[config.mk]
export PLATFORM = asap7
export DESIGN_NAME = lcd_driver
export DESIGN_NICKNAME = d
export VERILOG_FILES = /design/src/rtl/lcd_pkg.sv /design/src/rtl/lcd_axis_cnt.sv /design/src/rtl/lcd_driver.sv
export SDC_FILE = /design/constraint.sdc
export NUM_CORES = 1
export LEC_CHECK = 0
export ABC_AREA = 1
export ABC_CLOCK_PERIOD_IN_PS = 520
export BUFFER_PORTS_ARGS = -buffer_cell BUFx4_ASAP7_75t_R
export CORE_ASPECT_RATIO = 2
export CORE_UTILIZATION = 48
export CORNER = WC
export DETAILED_ROUTE_END_ITERATION = 10
export GPL_TIMING_DRIVEN = 0
export PLACE_DENSITY = 0.79
export SYNTH_ARGS = -nofsm -noshare
export SYNTH_HDL_FRONTEND = slang
export SYNTH_HIERARCHICAL = 1
export SYNTH_MINIMUM_KEEP_SIZE = 0
export SYNTH_SLANG_ARGS = --single-unit
[constraint.sdc]
# times in ps, capacitances in fF
create_clock -name lcd_pclk -period 520 [get_ports lcd_pclk]
set_clock_uncertainty 15 [all_clocks]
set_input_delay 78 -clock lcd_pclk [delete_from_list [all_inputs] [get_ports lcd_pclk]]
set_output_delay 78 -clock lcd_pclk [all_outputs]
set_load 10 [all_outputs]
[src/rtl/lcd_pkg.sv]
// lcd_pkg: shared constants for the RGB LCD timing generator.
//   - default 480x272 panel timing and 800x480 alternates (pclk cycles / lines)
//   - counter width used by every scan counter
//   - colour constants for pattern sources
//   - backlight sequencer state encoding
package lcd_pkg;

  localparam int CNT_W = 11;

  // 480x272 panel
  localparam int H_SYNC_480  = 41;
  localparam int H_BACK_480  = 2;
  localparam int H_DISP_480  = 480;
  localparam int H_FRONT_480 = 2;
  localparam int V_SYNC_480  = 10;
  localparam int V_BACK_480  = 2;
  localparam int V_DISP_480  = 272;
  localparam int V_FRONT_480 = 2;

  // 800x480 panel
  localparam int H_SYNC_800  = 128;
  localparam int H_BACK_800  = 88;
  localparam int H_DISP_800  = 800;
  localparam int H_FRONT_800 = 40;
  localparam int V_SYNC_800  = 2;
  localparam int V_BACK_800  = 33;
  localparam int V_DISP_800  = 480;
  localparam int V_FRONT_800 = 10;

  localparam logic [23:0] WHITE = 24'hFF_FF_FF;
  localparam logic [23:0] BLACK = 24'h00_00_00;
  localparam logic [23:0] RED   = 24'hFF_00_00;
  localparam logic [23:0] GREEN = 24'h00_FF_00;
  localparam logic [23:0] BLUE  = 24'h00_00_FF;

  typedef enum logic {
    S_WAIT = 1'b0,
    S_ON   = 1'b1
  } bl_state_t;

endpackage

[src/rtl/lcd_axis_cnt.sv]
// lcd_axis_cnt: one scan axis (horizontal or vertical) of the LCD timing.
// Counts 0..SYNC+BACK+DISP+FRONT-1 while en is high and wraps to 0.
// Ports:
//   lcd_pclk, rst  pixel clock, async active-high reset
//   en             advance the count this cycle
//   cnt            current count (registered)
//   sync           count lies inside the sync pulse window
//   act            count lies inside the active (display) window
//   wrap           count is at its last value and en is high (wraps next edge)
module lcd_axis_cnt
  import lcd_pkg::*;
#(
  parameter int SYNC  = H_SYNC_480,
  parameter int BACK  = H_BACK_480,
  parameter int DISP  = H_DISP_480,
  parameter int FRONT = H_FRONT_480
) (
  input  logic             lcd_pclk,
  input  logic             rst,
  input  logic             en,
  output logic [CNT_W-1:0] cnt,
  output logic             sync,
  output logic             act,
  output logic             wrap
);

  localparam int TOTAL = SYNC + BACK + DISP + FRONT;

  // Compare one bit wider than the counter so a window ending exactly at
  // 2048 does not alias to 0.
  localparam logic [CNT_W:0] SYNC_END = 12'(SYNC);
  localparam logic [CNT_W:0] ACT_LO   = 12'(SYNC + BACK);
  localparam logic [CNT_W:0] ACT_HI   = 12'(SYNC + BACK + DISP);
  localparam logic [CNT_W:0] LAST     = 12'(TOTAL - 1);

  logic [CNT_W-1:0] cnt_q, cnt_d;
  logic [CNT_W:0]   cnt_x;

  assign cnt_x = {1'b0, cnt_q};
  assign cnt   = cnt_q;
  assign sync  = (cnt_x < SYNC_END);
  assign act   = (cnt_x >= ACT_LO) && (cnt_x < ACT_HI);

  always_comb begin
    wrap  = en && (cnt_x == LAST);
    cnt_d = cnt_q;
    if (wrap) begin
      cnt_d = '0;
    end else if (en) begin
      cnt_d = cnt_q + 1'b1;
    end
  end

  always_ff @(posedge lcd_pclk or posedge rst) begin
    if (rst) begin
      cnt_q <= '0;
    end else begin
      cnt_q <= cnt_d;
    end
  end

endmodule

[src/rtl/lcd_driver.sv]
// lcd_driver: scan timing generator and pixel sink for a parallel RGB panel.
// Publishes the requested pixel position to a source, which returns the
// pixel one pclk later; that data is aligned with the registered panel pins.
// Ports:
//   lcd_pclk, rst            pixel clock, async active-high reset
//   pixel_data               RGB888 returned by the source
//   pixel_xpos, pixel_ypos   requested pixel (0 when not requesting)
//   h_disp, v_disp           active resolution constants
//   lcd_hs, lcd_vs           active-low syncs (registered)
//   lcd_de                   data enable (registered)
//   lcd_rgb                  pixel_data gated by lcd_de
//   lcd_bl                   backlight enable after STARTUP_FRAMES frames
//   frame_start              one-cycle pulse at the first pixel of each frame
//
// Backlight sequencer:
//   state  | meaning
//   S_WAIT | backlight off, counting completed frames
//   S_ON   | backlight on, held until reset
module lcd_driver
  import lcd_pkg::*;
#(
  parameter int H_SYNC         = H_SYNC_480,
  parameter int H_BACK         = H_BACK_480,
  parameter int H_DISP         = H_DISP_480,
  parameter int H_FRONT        = H_FRONT_480,
  parameter int V_SYNC         = V_SYNC_480,
  parameter int V_BACK         = V_BACK_480,
  parameter int V_DISP         = V_DISP_480,
  parameter int V_FRONT        = V_FRONT_480,
  parameter int STARTUP_FRAMES = 2
) (
  input  logic             lcd_pclk,
  input  logic             rst,
  input  logic [23:0]      pixel_data,
  output logic [CNT_W-1:0] pixel_xpos,
  output logic [CNT_W-1:0] pixel_ypos,
  output logic [CNT_W-1:0] h_disp,
  output logic [CNT_W-1:0] v_disp,
  output logic             lcd_hs,
  output logic             lcd_vs,
  output logic             lcd_de,
  output logic [23:0]      lcd_rgb,
  output logic             lcd_bl,
  output logic             frame_start
);

  localparam logic [CNT_W-1:0] H_OFS    = 11'(H_SYNC + H_BACK);
  localparam logic [CNT_W-1:0] V_OFS    = 11'(V_SYNC + V_BACK);
  localparam int               FRM_W    = $clog2(STARTUP_FRAMES + 1);
  localparam logic [FRM_W-1:0] FRM_DONE = FRM_W'(STARTUP_FRAMES);

  logic [CNT_W-1:0] h_cnt, v_cnt;
  logic             h_sync, h_act, h_wrap;
  logic             v_sync, v_act, v_wrap;
  logic             req;

  lcd_axis_cnt #(
    .SYNC (H_SYNC),
    .BACK (H_BACK),
    .DISP (H_DISP),
    .FRONT(H_FRONT)
  ) u_h_cnt (
    .lcd_pclk(lcd_pclk),
    .rst     (rst),
    .en      (1'b1),
    .cnt     (h_cnt),
    .sync    (h_sync),
    .act     (h_act),
    .wrap    (h_wrap)
  );

  lcd_axis_cnt #(
    .SYNC (V_SYNC),
    .BACK (V_BACK),
    .DISP (V_DISP),
    .FRONT(V_FRONT)
  ) u_v_cnt (
    .lcd_pclk(lcd_pclk),
    .rst     (rst),
    .en      (h_wrap),
    .cnt     (v_cnt),
    .sync    (v_sync),
    .act     (v_act),
    .wrap    (v_wrap)
  );

  assign h_disp = 11'(H_DISP);
  assign v_disp = 11'(V_DISP);

  always_comb begin
    req        = h_act && v_act;
    pixel_xpos = '0;
    pixel_ypos = '0;
    if (req) begin
      pixel_xpos = h_cnt - H_OFS;
      pixel_ypos = v_cnt - V_OFS;
    end
  end

  // One register stage on all panel pins so they line up with the data the
  // source returns one pclk after the request.
  logic hs_q, hs_d;
  logic vs_q, vs_d;
  logic de_q, de_d;
  logic fs_q, fs_d;

  always_comb begin
    hs_d = !h_sync;
    vs_d = !v_sync;
    de_d = req;
    fs_d = (h_cnt == '0) && (v_cnt == '0);
  end

  always_ff @(posedge lcd_pclk or posedge rst) begin
    if (rst) begin
      hs_q <= 1'b1;
      vs_q <= 1'b1;
      de_q <= 1'b0;
      fs_q <= 1'b0;
    end else begin
      hs_q <= hs_d;
      vs_q <= vs_d;
      de_q <= de_d;
      fs_q <= fs_d;
    end
  end

  assign lcd_hs      = hs_q;
  assign lcd_vs      = vs_q;
  assign lcd_de      = de_q;
  assign frame_start = fs_q;
  assign lcd_rgb     = de_q ? pixel_data : 24'h0;

  bl_state_t        state_q, state_d;
  logic [FRM_W-1:0] frm_cnt_q, frm_cnt_d;

  // The frame count reaches STARTUP_FRAMES on the completing v wrap; the
  // state flips on the following edge so lcd_bl lands with frame_start.
  always_comb begin
    state_d   = state_q;
    frm_cnt_d = frm_cnt_q;
    case (state_q)
      S_WAIT: begin
        if (frm_cnt_q == FRM_DONE) begin
          state_d = S_ON;
        end else if (v_wrap) begin
          frm_cnt_d = frm_cnt_q + 1'b1;
        end
      end
      S_ON: begin
        state_d = S_ON;
      end
    endcase
  end

  always_ff @(posedge lcd_pclk or posedge rst) begin
    if (rst) begin
      state_q   <= S_WAIT;
      frm_cnt_q <= '0;
    end else begin
      state_q   <= state_d;
      frm_cnt_q <= frm_cnt_d;
    end
  end

  assign lcd_bl = (state_q == S_ON);

endmodule

==> results of run 1 <==
per-layer routing:
metal | wire length (um) | vias to the layer above | part of all wire | global-route usage
M1 | - | 1302 | - | -
M2 | 255 | 1705 | 0.27 | 0.1460
M3 | 579 | 162 | 0.61 | 0.2387
M4 | 79 | 49 | 0.084 | 0.02830
M5 | 31 | 0 | 0.033 | 0.02803
M6 | 0 | 0 | 0 | 0
M7 | 0 | - | 0 | 0
kinds of logic after synthesis:
family / Yosys count
DFF: 29
AOI/OAI and AO/OA: 49
other: 4
buffers and inverters: 85
and+or+nand+nor: 163
xor gates and xnor gates: 10
Yosys cell counts:
library cell / count / area, sq um
AND2x2: 39 / 3.412
AND2x4: 1 / 0.1458
AND3x1: 7 / 0.6124
AND3x2: 3 / 0.3062
AND3x4: 1 / 0.2041
AND4x1: 2 / 0.2041
AO21x1: 10 / 0.8748
AOI21x1: 16 / 1.866
AOI221x1: 1 / 0.2041
BUFx2: 24 / 1.750
BUFx6f: 4 / 0.5832
DFFASRHQNx1: 29 / 10.99
INVx1: 46 / 2.012
INVx2: 6 / 0.3499
INVx3: 4 / 0.2916
INVx4: 1 / 0.08748
NAND2x1: 32 / 2.799
NAND2x2: 11 / 1.604
NAND3x1: 8 / 1.283
NAND3x2: 3 / 0.8748
NOR2x1: 31 / 2.712
NOR2x2: 11 / 1.604
NOR3x1: 6 / 0.9623
OA211x2: 1 / 0.1166
OA21x2: 7 / 0.7144
OAI21x1: 12 / 1.400
OAI22x1: 2 / 0.2916
OR2x2: 3 / 0.2624
OR3x1: 5 / 0.4374
TIEHIx1: 3 / 0.1312
TIELOx1: 1 / 0.04374
XNOR2x2: 1 / 0.1604
XOR2x2: 9 / 1.443
state kept, by name, indices dropped and copies added (netlist names):
signal and cells:
lcd_hs 1, frm_cnt_q 2, lcd_de 1, lcd_vs 1
u_h_cnt/cnt 11, lcd_bl 1, u_v_cnt/cnt 11, frame_start 1
where the power goes:
| group | total [mW] | internal (mW) | switching, mW |
|---|---|---|---|
| sequential | 0.0540 | 0.0475 | 0.00639 |
| clock | 0.0460 | 0.0269 | 0.0191 |
| combinational | 0.113 | 0.0431 | 0.0692 |
| total | 0.213 | 0.117 | 0.0947 |
layout by cell type, fill, tap and decap left out, types with 2 or more instances in the layout:
| cell | Yosys | layout |
|---|---|---|
| OR2x2 | 3 | 3 |
| BUFx6f | 4 | 25 |
| BUFx3 | 0 | 6 |
| NOR3x1 | 6 | 6 |
| BUFx10 | 0 | 2 |
| AO21x1 | 10 | 10 |
| AND3x1 | 7 | 6 |
| TIEHIx1 | 3 | 36 |
| XOR2x2 | 9 | 9 |
| BUFx4 | 0 | 59 |
| AND2x2 | 39 | 39 |
| NAND3x2 | 3 | 3 |
| OAI21x1 | 12 | 12 |
| OA21x2 | 7 | 7 |
| DFFASRHQNx1 | 29 | 29 |
| NAND2x2 | 11 | 11 |
| BUFx2 | 24 | 54 |
| AOI21x1 | 16 | 16 |
| NOR2x1 | 31 | 28 |
| NAND3x1 | 8 | 8 |
| NOR2x2 | 11 | 14 |
| INVx3 | 4 | 4 |
| INVx1 | 46 | 36 |
| INVx4 | 1 | 2 |
| TIELOx1 | 1 | 16 |
| OAI22x1 | 2 | 2 |
| INVx2 | 6 | 15 |
| AND3x2 | 3 | 4 |
| NAND2x1 | 32 | 32 |
| OR3x1 | 5 | 5 |
| AND4x1 | 2 | 2 |
area by class of cell:
cell class	instances	share of cell area
plain buffers	27	0.03737
tie cells	52	0.03886
well taps	94	0.04684
clock inverters	1	0.001495
repair inverters	1	0.001993
clock buffers	7	0.01570
multi-input cells	222	0.4218
repair buffers	113	0.1973
inverters	57	0.05082
flip-flops and latches	29	0.1878
metrics by stage:
stage,util,std cells
2_1_floorplan,-,388
3_3_place_gp,0.6520,558
3_5_place_dp,0.6520,558
4_1_cts,0.7096,600
5_1_grt,0.7117,603
6_report,0.7117,603
worst max-delay path: cells and delay by family, from the launching register on:
kind | cells | cell delay (ps)
AND/OR/NAND/NOR | 5 | 169
flip-flops | 1 | 120
buffers and inverters | 3 | 88
AO/OA/AOI/OAI | 2 | 59
path summary, 6_finish.rpt:
check                          startpoint             to  slack [ps]  cells after the start
max in group asynchronous             rst         lcd_vs         413                      2
min in group lcd_pclk              lcd_bl         lcd_bl          73                      1
min reg2reg                        lcd_bl         lcd_bl          73                      1
min                                   rst         lcd_de          16                      2
max                        u_h_cnt/cnt[6]  pixel_xpos[1]         -90                     10
max reg2reg                u_h_cnt/cnt[6]   frm_cnt_q[1]         -20                     13
timing repair:
item                                    4_1_cts  5_1_grt
pin swaps                                    10        7
endpoints found under the setup margin       24       27
setup buffers                                32        4
gates resized for setup                      57        2
gates cloned                                  2        0
==> reports/results.tsv, run 1 <==
stage	metric	value	unit
power_and_ir_drop	ir_drop	0.001128	V
grt	track_usage	0.09359	
clocking	cts_hold_buf	0	
clocking	h-tree-depth	2	
clocking	cts_buffers	5	
logic_synthesis	synthAdderAreaFrac	0	
sta	whs	15.76	ps
power_and_ir_drop	p_total	0.2131	mW
sta	setup_violations	25	
worst_setup_path	crit_path_max_fanout	6	
cells_and_area	syn2layout_area_growth	43.66	%
worst_setup_path	arrival	517	ps
worst_setup_path	start_kind	flip-flop	
logic_synthesis	synth_comb_area_leader	simple AND/OR/NAND/NOR gates	
logic_synthesis	ys_seq_elements	29	
worst_setup_path	crit_chain	NAND3x2 > INVx2 > NAND3x1 > AOI21x1 > NOR2x1 > AND2x2 > BUFx6f > AND2x2 > OA21x2 > BUFx6f	
sta	relSlewSlack	0.5219	
detailed_routing	drc_errors	0	
die	io_pins	99	
sta	rsz0062_at_grt	true	
cells_and_area	drive_gt1_frac	0.5187	
detailed_routing	drtIter0Drc	13	
detailed_routing	wl_per_cell	1.569	um
logic_synthesis	yosys.area_share.xor_xnor	0.03937	
logic_synthesis	avgSynthCellArea	0.1198	sq um
die	fp.coreArea	82.23	sq um
grt	grt_max_degree	12	
sta	drv_slew	0	
detailed_routing	drtPass1Iterations	2	
detailed_routing	drt-total-wl	946	um
clocking	path_clk_slew	31	ps
clocking	cts_tree	built	
worst_setup_path	max_stage_delay	120	ps
grt	overflow	0	
clocking	root_buffer	BUFx4	
logic_synthesis	syn_area	40.74	sq um
clocking	clock_sinks	29	
grt	grt_pass1_vias	3198	
worst_setup_path	endpoint_kind	output port	
run	cap_viol_max_count	0	
detailed_routing	routed_via_density	5.337	
power_and_ir_drop	leakage	930.9	nW
worst_setup_path	critPathKind	reg -> out	
hold_path	hp-class	in -> async	
logic_synthesis	netlist_instances	340	
placed_design	dp_hpwl	770.3	um
sta	fin_setup_tns	-1489	ps
detailed_routing	antenna_left	0	
worst_setup_path	cp.required	427	ps
logic_synthesis	ys_seq_area_frac	0.2699	
placed_design	port_buffers	76	
die	row_count	47	
die	dieArea	127.9	sq um
worst_setup_path	cp_slowest_cell	DFFASRHQNx1	
cells_and_area	postLayoutCellArea	58.52	sq um
logic_synthesis	synth_compound_area_frac	0.1342	
logic_synthesis	ys_types	33	
cells_and_area	fill_cells	459	
sta	setup_ws	-90.49	ps
placed_design	place_congestion	0.5269	
detailed_routing	num_vias	3218	
cells_and_area	multiInputGateArea	24.68	sq um
sta	finalCritPeriodShare	1.174	
logic_synthesis	synth-simple-area-share	0.4277	
power_and_ir_drop	power.density	3641	nW/um^2
status	status	finished with violations	
sta	finalCriticalPeriod	610.5	ps
die	start_util	0.4954	
sta	worst_slew_pin_slew	153.0	ps
status	violations	setup timing	
clocking	clkLatencyLatePin	78	ps
grt	grt_pass1_wl	1479	um
cells_and_area	layout.nets	534	
cells_and_area	register_area	10.99	sq um
sta	clock.fmax	1.638	GHz
die	die_w	8.514	um
placed_design	dp_slack	-81.49	ps
clocking	cts_buffer_depth	2	
logic_synthesis	yosysWarnings	34	
sta	hold_viol	0	
cells_and_area	antenna_cells	0	
placed_design	place_area	53.61	sq um
die	fp.dieH	15.03	um
No activity file was read; power rests on OpenSTA's default activity.
==> run 2: changes to the inputs <==
ABC_CLOCK_PERIOD_IN_PS = 510   (was 520)
BUFFER_PORTS_ARGS = default   (was -buffer_cell BUFx4_ASAP7_75t_R)
CORE_UTILIZATION = 58   (was 48)
DONT_BUFFER_PORTS = 1   (was default)
clock period = 510 ps   (was 520 ps; I/O delays follow)
==> run 2 against run 1 <==
The flow still finishes with violations (setup timing). Sequential power is 1% lower. Via count is 8.7% lower. Hold slack worse by 6.0 ps. Global-route usage is 0.59 points higher. Die area is 14% lower. Register-to-register slack better by 22 ps. Critical path type unchanged. Highest routed layer unchanged.
==> reports/results.tsv, run 2 (synthesis gave the netlist of run 1 again) <==
stage	metric	value	unit	change
clocking	clock_sinks	29		unchanged
placed_design	port_buffers	0		-100%
worst_setup_path	arrival	509	ps	-9 ps
hold_path	hp-class	in -> async		
power_and_ir_drop	leakage	653.1	nW	-30%
placed_design	dp_hpwl	700.4	um	-9.1%
detailed_routing	drtIter0Drc	19		+6
worst_setup_path	crit_path_frequent_cell	AND2x2		
detailed_routing	drt-total-wl	857	um	-9.4%
status	status	finished with violations		
clocking	clkLatencyLatePin	79	ps	about the same
die	io_pins	99		unchanged
detailed_routing	drc_errors	0		unchanged
run	cap_viol_max_count	0		unchanged
clocking	root_buffer	BUFx4		
cells_and_area	mostFrequentLayoutCell	BUFx2		
worst_setup_path	crit_chain	NAND3x2 > INVx2 > NAND3x1 > AOI21x1 > NOR2x1 > AND2x2 > BUFx6f > AND2x2 > OA21x2		
worst_setup_path	start_kind	flip-flop		
placed_design	place_area	45.62	sq um	-15%
sta	rsz0062_at_grt	true		
sta	hold_viol	0		unchanged
sta	finalCriticalPeriod	600.3	ps	
clocking	cts_tree	built		
cells_and_area	layout.nets	461		-14%
cells_and_area	register_area	10.99	sq um	unchanged
detailed_routing	routed_via_density	5.628		+5.5%
cells_and_area	antenna_cells	0		unchanged
detailed_routing	wl_per_cell	1.642	um	+4.6%
worst_setup_path	critPathKind	reg -> out		
worst_setup_path	cp_slowest_cell	DFFASRHQNx1		
clocking	h-tree-depth	2		unchanged
worst_setup_path	crit_path_max_fanout	5		-1
placed_design	place_congestion	0.5312		+0.82%
clocking	cts_buffer_depth	2		unchanged
detailed_routing	drtPass1Iterations	2		unchanged
grt	overflow	0		unchanged
sta	whs	9.806	ps	-5.956 ps
clocking	cts_buffers	5		unchanged
sta	finalCritPeriodShare	1.177		
grt	grt_pass1_wl	1356	um	-8.3%
cells_and_area	mostFrequentLayoutCells	BUFx2 (52), INVx1 (38), AND2x2 (38)		
die	fp.coreArea	68.34	sq um	-17%
cells_and_area	postLayoutCellArea	50.43	sq um	-14%
die	row_count	43		-8.5%
detailed_routing	antenna_left	0		unchanged
sta	worst_slew_pin_slew	166.0	ps	+12.95 ps
sta	fin_setup_tns	-1699	ps	-210.1 ps
die	fp.dieH	13.85	um	-7.8%
sta	relSlewSlack	0.4814		-0.04046
sta	drv_slew	0		unchanged
power_and_ir_drop	ir_drop	0.004054	V	+260%
power_and_ir_drop	power.density	4121	nW/um^2	+13%
worst_setup_path	max_stage_delay	119	ps	-2 ps
grt	grt_max_degree	12		unchanged
clocking	path_clk_slew	32	ps	about the same
sta	setup_violations	22		-12%
sta	setup_ws	-90.35	ps	+0.1412 ps
grt	track_usage	0.09946		+0.005870
worst_setup_path	cp.required	419	ps	-9 ps
detailed_routing	num_vias	2938		-8.7%
cells_and_area	drive_gt1_frac	0.4427		-0.07600
worst_setup_path	endpoint_kind	output port		
status	violations	setup timing		
cells_and_area	multiInputGateArea	25.31	sq um	+2.5%
cells_and_area	syn2layout_area_growth	23.80	%	
power_and_ir_drop	p_total	0.2078	mW	-2.5%
grt	grt_pass1_vias	2920		-8.7%
die	start_util	0.5961		+0.1007
die	die_w	7.926	um	-6.9%
die	dieArea	109.8	sq um	-14%
cells_and_area	fill_cells	347		-24%
sta	clock.fmax	1.666	GHz	
-- run 2: cell type report --
| cell class | instances | share of cell area |
|---|---|---|
| Clock buffer | 6 | 0.01359 |
| Clock inverter | 2 | 0.003180 |
| Tap cell | 86 | 0.04973 |
| Multi-Input combinational cell | 222 | 0.5019 |
| Sequential cell | 29 | 0.2180 |
| Timing Repair inverter | 1 | 0.002313 |
| Inverter | 57 | 0.05869 |
| Timing Repair Buffer | 40 | 0.06418 |
| Tie cell | 52 | 0.04510 |
| Buffer | 27 | 0.04337 |
-- run 2: stage by stage --
step,setup WS [ps],utilization,cells
6_report,-90.35,0.7380,522
3_5_place_dp,-66.04,0.6676,474
5_1_grt,-109.0,0.7380,522
3_3_place_gp,-63.14,0.6676,474
4_1_cts,-89.91,0.7359,520
2_1_floorplan,-29.11,-,388
-- run 2: final timing paths --
kind	from	endpoint	slack, ps	cells past startpoint
min	rst	lcd_bl	10	2
min in group lcd_pclk	lcd_bl	lcd_bl	73	1
max reg2reg	u_h_cnt/cnt[7]	frm_cnt_q[1]	2	12
max	u_h_cnt/cnt[7]	pixel_ypos[3]	-90	9
max in group asynchronous	rst	lcd_hs	403	2
min reg2reg	lcd_bl	lcd_bl	73	1
-- run 2: where the power goes --
group,internal (mW),switching [mW]
logic,0.0415,0.0720
registers,0.0484,0.00468
clock network,0.0204,0.0202
total,0.110,0.0969
-- run 2: routing by layer --
metal	part of all wire	GRT usage	vias to the layer above	routed length [um]
M5	0.079	0.04291	0	68
M2	0.26	0.1505	1520	224
M3	0.57	0.2376	179	486
M4	0.091	0.04479	83	78
M7	0	0	-	0
M1	-	-	1156	-
M6	0	0	0	0
-- run 2: repair_timing --
action,4_1_cts,5_1_grt
setup buffers,35,4
pin swaps,12,7
resized for setup,24,7
hold endpoints to repair,29,0
endpoints found under the setup margin,24,29
hold buffers,1,0
cloned,2,0
-- run 2: critical path: cells and delay by family, from the launching register on --
kind,cells,cell delay [ps]
simple gates,5,167
flops,1,119
compound gates,2,86
buf+inv,2,54
==> run 3: changes to the inputs <==
ABC_CLOCK_PERIOD_IN_PS = 605   (was 510)
CORE_UTILIZATION = 40   (was 58)
PLACE_DENSITY = default   (was 0.79)
clock period = 605 ps   (was 510 ps; I/O delays follow)
==> run 3 against run 2 <==
The flow still finishes with violations (setup timing). Global-route usage is 2.8 points lower. Sequential cell count stayed put. Clock power is 17% lower. Die area is 35% higher. Core utilization is 23 points lower. Register-to-register slack better by 22 ps. Via count is 5.0% lower. Cell area hardly changed. Power is 16% lower. Wire length is 0.12% higher. Combinational power is 16% lower. First-iteration DRC count is 5.3% lower. Critical path type unchanged. Largest cell class unchanged. Largest power group unchanged.
==> reports/results.tsv, run 3 (synthesis gave the netlist of run 1 again) <==
stage	metric	value	unit	change
worst_setup_path	endpoint_kind	output port		
detailed_routing	routed_via_density	5.225		-7.2%
grt	grt_pass1_vias	2843		-2.6%
power_and_ir_drop	switchingPower	0.08113	mW	-16%
clocking	root_buffer	BUFx4		
clocking	cts_tree	built		
clocking	cts_buffers	5		unchanged
placed_design	place_inst	492		+3.8%
sta	fin_setup_tns	-349.9	ps	+1349 ps
sta	finalCritPeriodShare	1.038		
placed_design	dp_slack	-26.87	ps	+39.17 ps
worst_setup_path	cp.required	499	ps	+81 ps
cells_and_area	mostFrequentLayoutCells	BUFx2 (53), INVx1 (41), AND2x2 (38)		
clocking	path_clk_slew	31	ps	about the same
sta	hold_viol	0		unchanged
cells_and_area	syn2layout_area_growth	23.91	%	about the same
die	start_util	0.4102		-0.1860
detailed_routing	drtPass1Iterations	2		unchanged
placed_design	place_congestion	0.5357		+0.85%
detailed_routing	num_vias	2790		-5.0%
worst_setup_path	cp_top_family	simple AND/OR/NAND/NOR gates		
grt	overflow	0		unchanged
placed_design	port_buffers	0		unchanged
power_and_ir_drop	power.density	3474	nW/um^2	-16%
cells_and_area	final_cells	534		+2.3%
sta	clock.fmax	1.592	GHz	
clocking	cts_buffer_depth	2		unchanged
power_and_ir_drop	leakage	635.0	nW	-2.8%
detailed_routing	drt-total-wl	858	um	+0.12%
detailed_routing	wl_per_cell	1.607	um	-2.1%
power_and_ir_drop	pwr-share-seq	0.261		+0.005
detailed_routing	antenna_left	0		unchanged
worst_setup_path	crit_chain	BUFx6f > NOR2x2 > INVx3 > NAND3x1 > AOI21x1 > NOR2x1 > AND2x2 > BUFx6f > INVx8 > NOR2x1 > OA21x2		
power_and_ir_drop	p_total	0.1754	mW	-16%
die	row_count	52		+21%
sta	whs	3.112	ps	-6.694 ps
sta	worst_slew_pin_slew	165.2	ps	-0.7487 ps
cells_and_area	fin_util	0.5082		-0.2298
cells_and_area	mostFrequentLayoutCell	BUFx2		
sta	setup_violations	16		-27%
placed_design	place_area	45.87	sq um	+0.54%
worst_setup_path	cp_slowest_cell	DFFASRHQNx1		
worst_setup_path	crit_path_max_fanout	5		unchanged
power_and_ir_drop	p_int	0.09362	mW	-15%
worst_setup_path	start_kind	flip-flop		
cells_and_area	fill_cells	590		+70%
sta	drv_slew	0		unchanged
worst_setup_path	r2r_setup_slack	23	ps	+22 ps
die	dieArea	148.6	sq um	+35%
die	io_pins	99		unchanged
status	violations	setup timing		
cells_and_area	antenna_cells	0		unchanged
sta	setup_ws	-23.06	ps	+67.29 ps
grt	track_usage	0.07149		-0.02797
die	fp.dieH	16.27	um	+17%
detailed_routing	drc_errors	0		unchanged
sta	relSlewSlack	0.4837		+0.002339
sta	rsz0062_at_grt	true		
grt	grt_max_degree	12		unchanged
die	die_w	9.135	um	+15%
detailed_routing	drtIter0Drc	18		-1
worst_setup_path	arrival	522	ps	+13 ps
worst_setup_path	critPathKind	reg -> out		
run	cap_viol_max_count	0		unchanged
clocking	clkLatencyLatePin	79	ps	about the same
clocking	clock_sinks	29		unchanged
cells_and_area	layout.nets	455		-1.3%
sta	finalCriticalPeriod	628.1	ps	
power_and_ir_drop	comb_power_share	0.545		-0.004
clocking	h-tree-depth	2		unchanged
die	fp.coreArea	99.32	sq um	+45%
power_and_ir_drop	p_sw_frac	0.4626		-0.003624
placed_design	dp_hpwl	729.3	um	+4.1%
hold_path	hp-class	in -> async		
cells_and_area	drive_gt1_frac	0.4279		-0.01475
worst_setup_path	path_buf_inv	4		+2
grt	grt_pass1_wl	1342	um	-1.0%
power_and_ir_drop	clockPowerShare	0.193		-0.002
status	status	finished with violations		
power_and_ir_drop	ir_drop	0.001160	V	-71%
cells_and_area	postLayoutCellArea	50.48	sq um	about the same
worst_setup_path	max_stage_delay	95	ps	-23 ps
[run 3: layer usage]
layer,part of all wire,track usage,wire [um],up-vias
M1,-,-,-,1144
M2,0.29,0.1048,247,1483
M6,0,0,0,0
M3,0.61,0.1844,520,118
M7,0,0,0,-
M4,0.057,0.02396,49,45
M5,0.048,0.02711,41,0
[run 3: cell type report]
cell class | instances | area, sq um | area share
Clock inverter | 2 | 0.1604 | 0.003177
Clock buffer | 6 | 0.6853 | 0.01358
Sequential cell | 29 | 10.99 | 0.2178
Inverter | 57 | 2.931 | 0.05806
Tap cell | 104 | 3.033 | 0.06008
Timing Repair inverter | 1 | 0.1166 | 0.002311
Multi-Input combinational cell | 222 | 25.31 | 0.5014
Timing Repair Buffer | 33 | 2.639 | 0.05228
Tie cell | 52 | 2.274 | 0.04506
Buffer | 28 | 2.333 | 0.04622
[run 3: final timing paths]
path	from	to	depth (start not counted)
setup / recovery	u_h_cnt/cnt[4]	pixel_xpos[5]	11
hold / removal	rst	u_h_cnt/cnt[1]	1
setup reg to reg	u_h_cnt/cnt[7]	frm_cnt_q[1]	13
hold reg to reg	lcd_bl	lcd_bl	1
max in group asynchronous	rst	lcd_vs	2
min in group lcd_pclk	lcd_bl	lcd_bl	1
[run 3: worst reg2reg max path, stage delays in order (launching register included)]
cell and delay [ps]:
DFFASRHQNx1 120, NAND3x2 41, BUFx6f 33, BUFx2 26, NOR2x1 21, NAND2x2 35
INVx2 34, NAND2x2 31, NOR3x1 28, NAND2x2 33, INVx1 17, OA211x2 61
NAND2x1 22, XOR2x2 37
[run 3: power by group through the flow]
| stage | Clock (mW) | Combinational, mW | Sequential [mW] |
|---|---|---|---|
| 2_1_floorplan | 0 | 0.0748 | 0.0498 |
| 3_3_place_gp | 0 | 0.0800 | 0.0506 |
| 3_5_place_dp | 0 | 0.0805 | 0.0507 |
| 4_1_cts | 0.0349 | 0.0916 | 0.0457 |
| 5_1_grt | 0.0362 | 0.0999 | 0.0461 |
| 6_report | 0.0339 | 0.0956 | 0.0458 |
[run 3: what timing repair did]
item | CTS | global route
cloned | 0 | 2
endpoints found under the setup margin | 24 | 24
pin swaps | 5 | 9
hold buffers | 1 | 0
gates resized for setup | 11 | 18
setup buffers | 22 | 9
hold endpoints to repair | 7 | 0
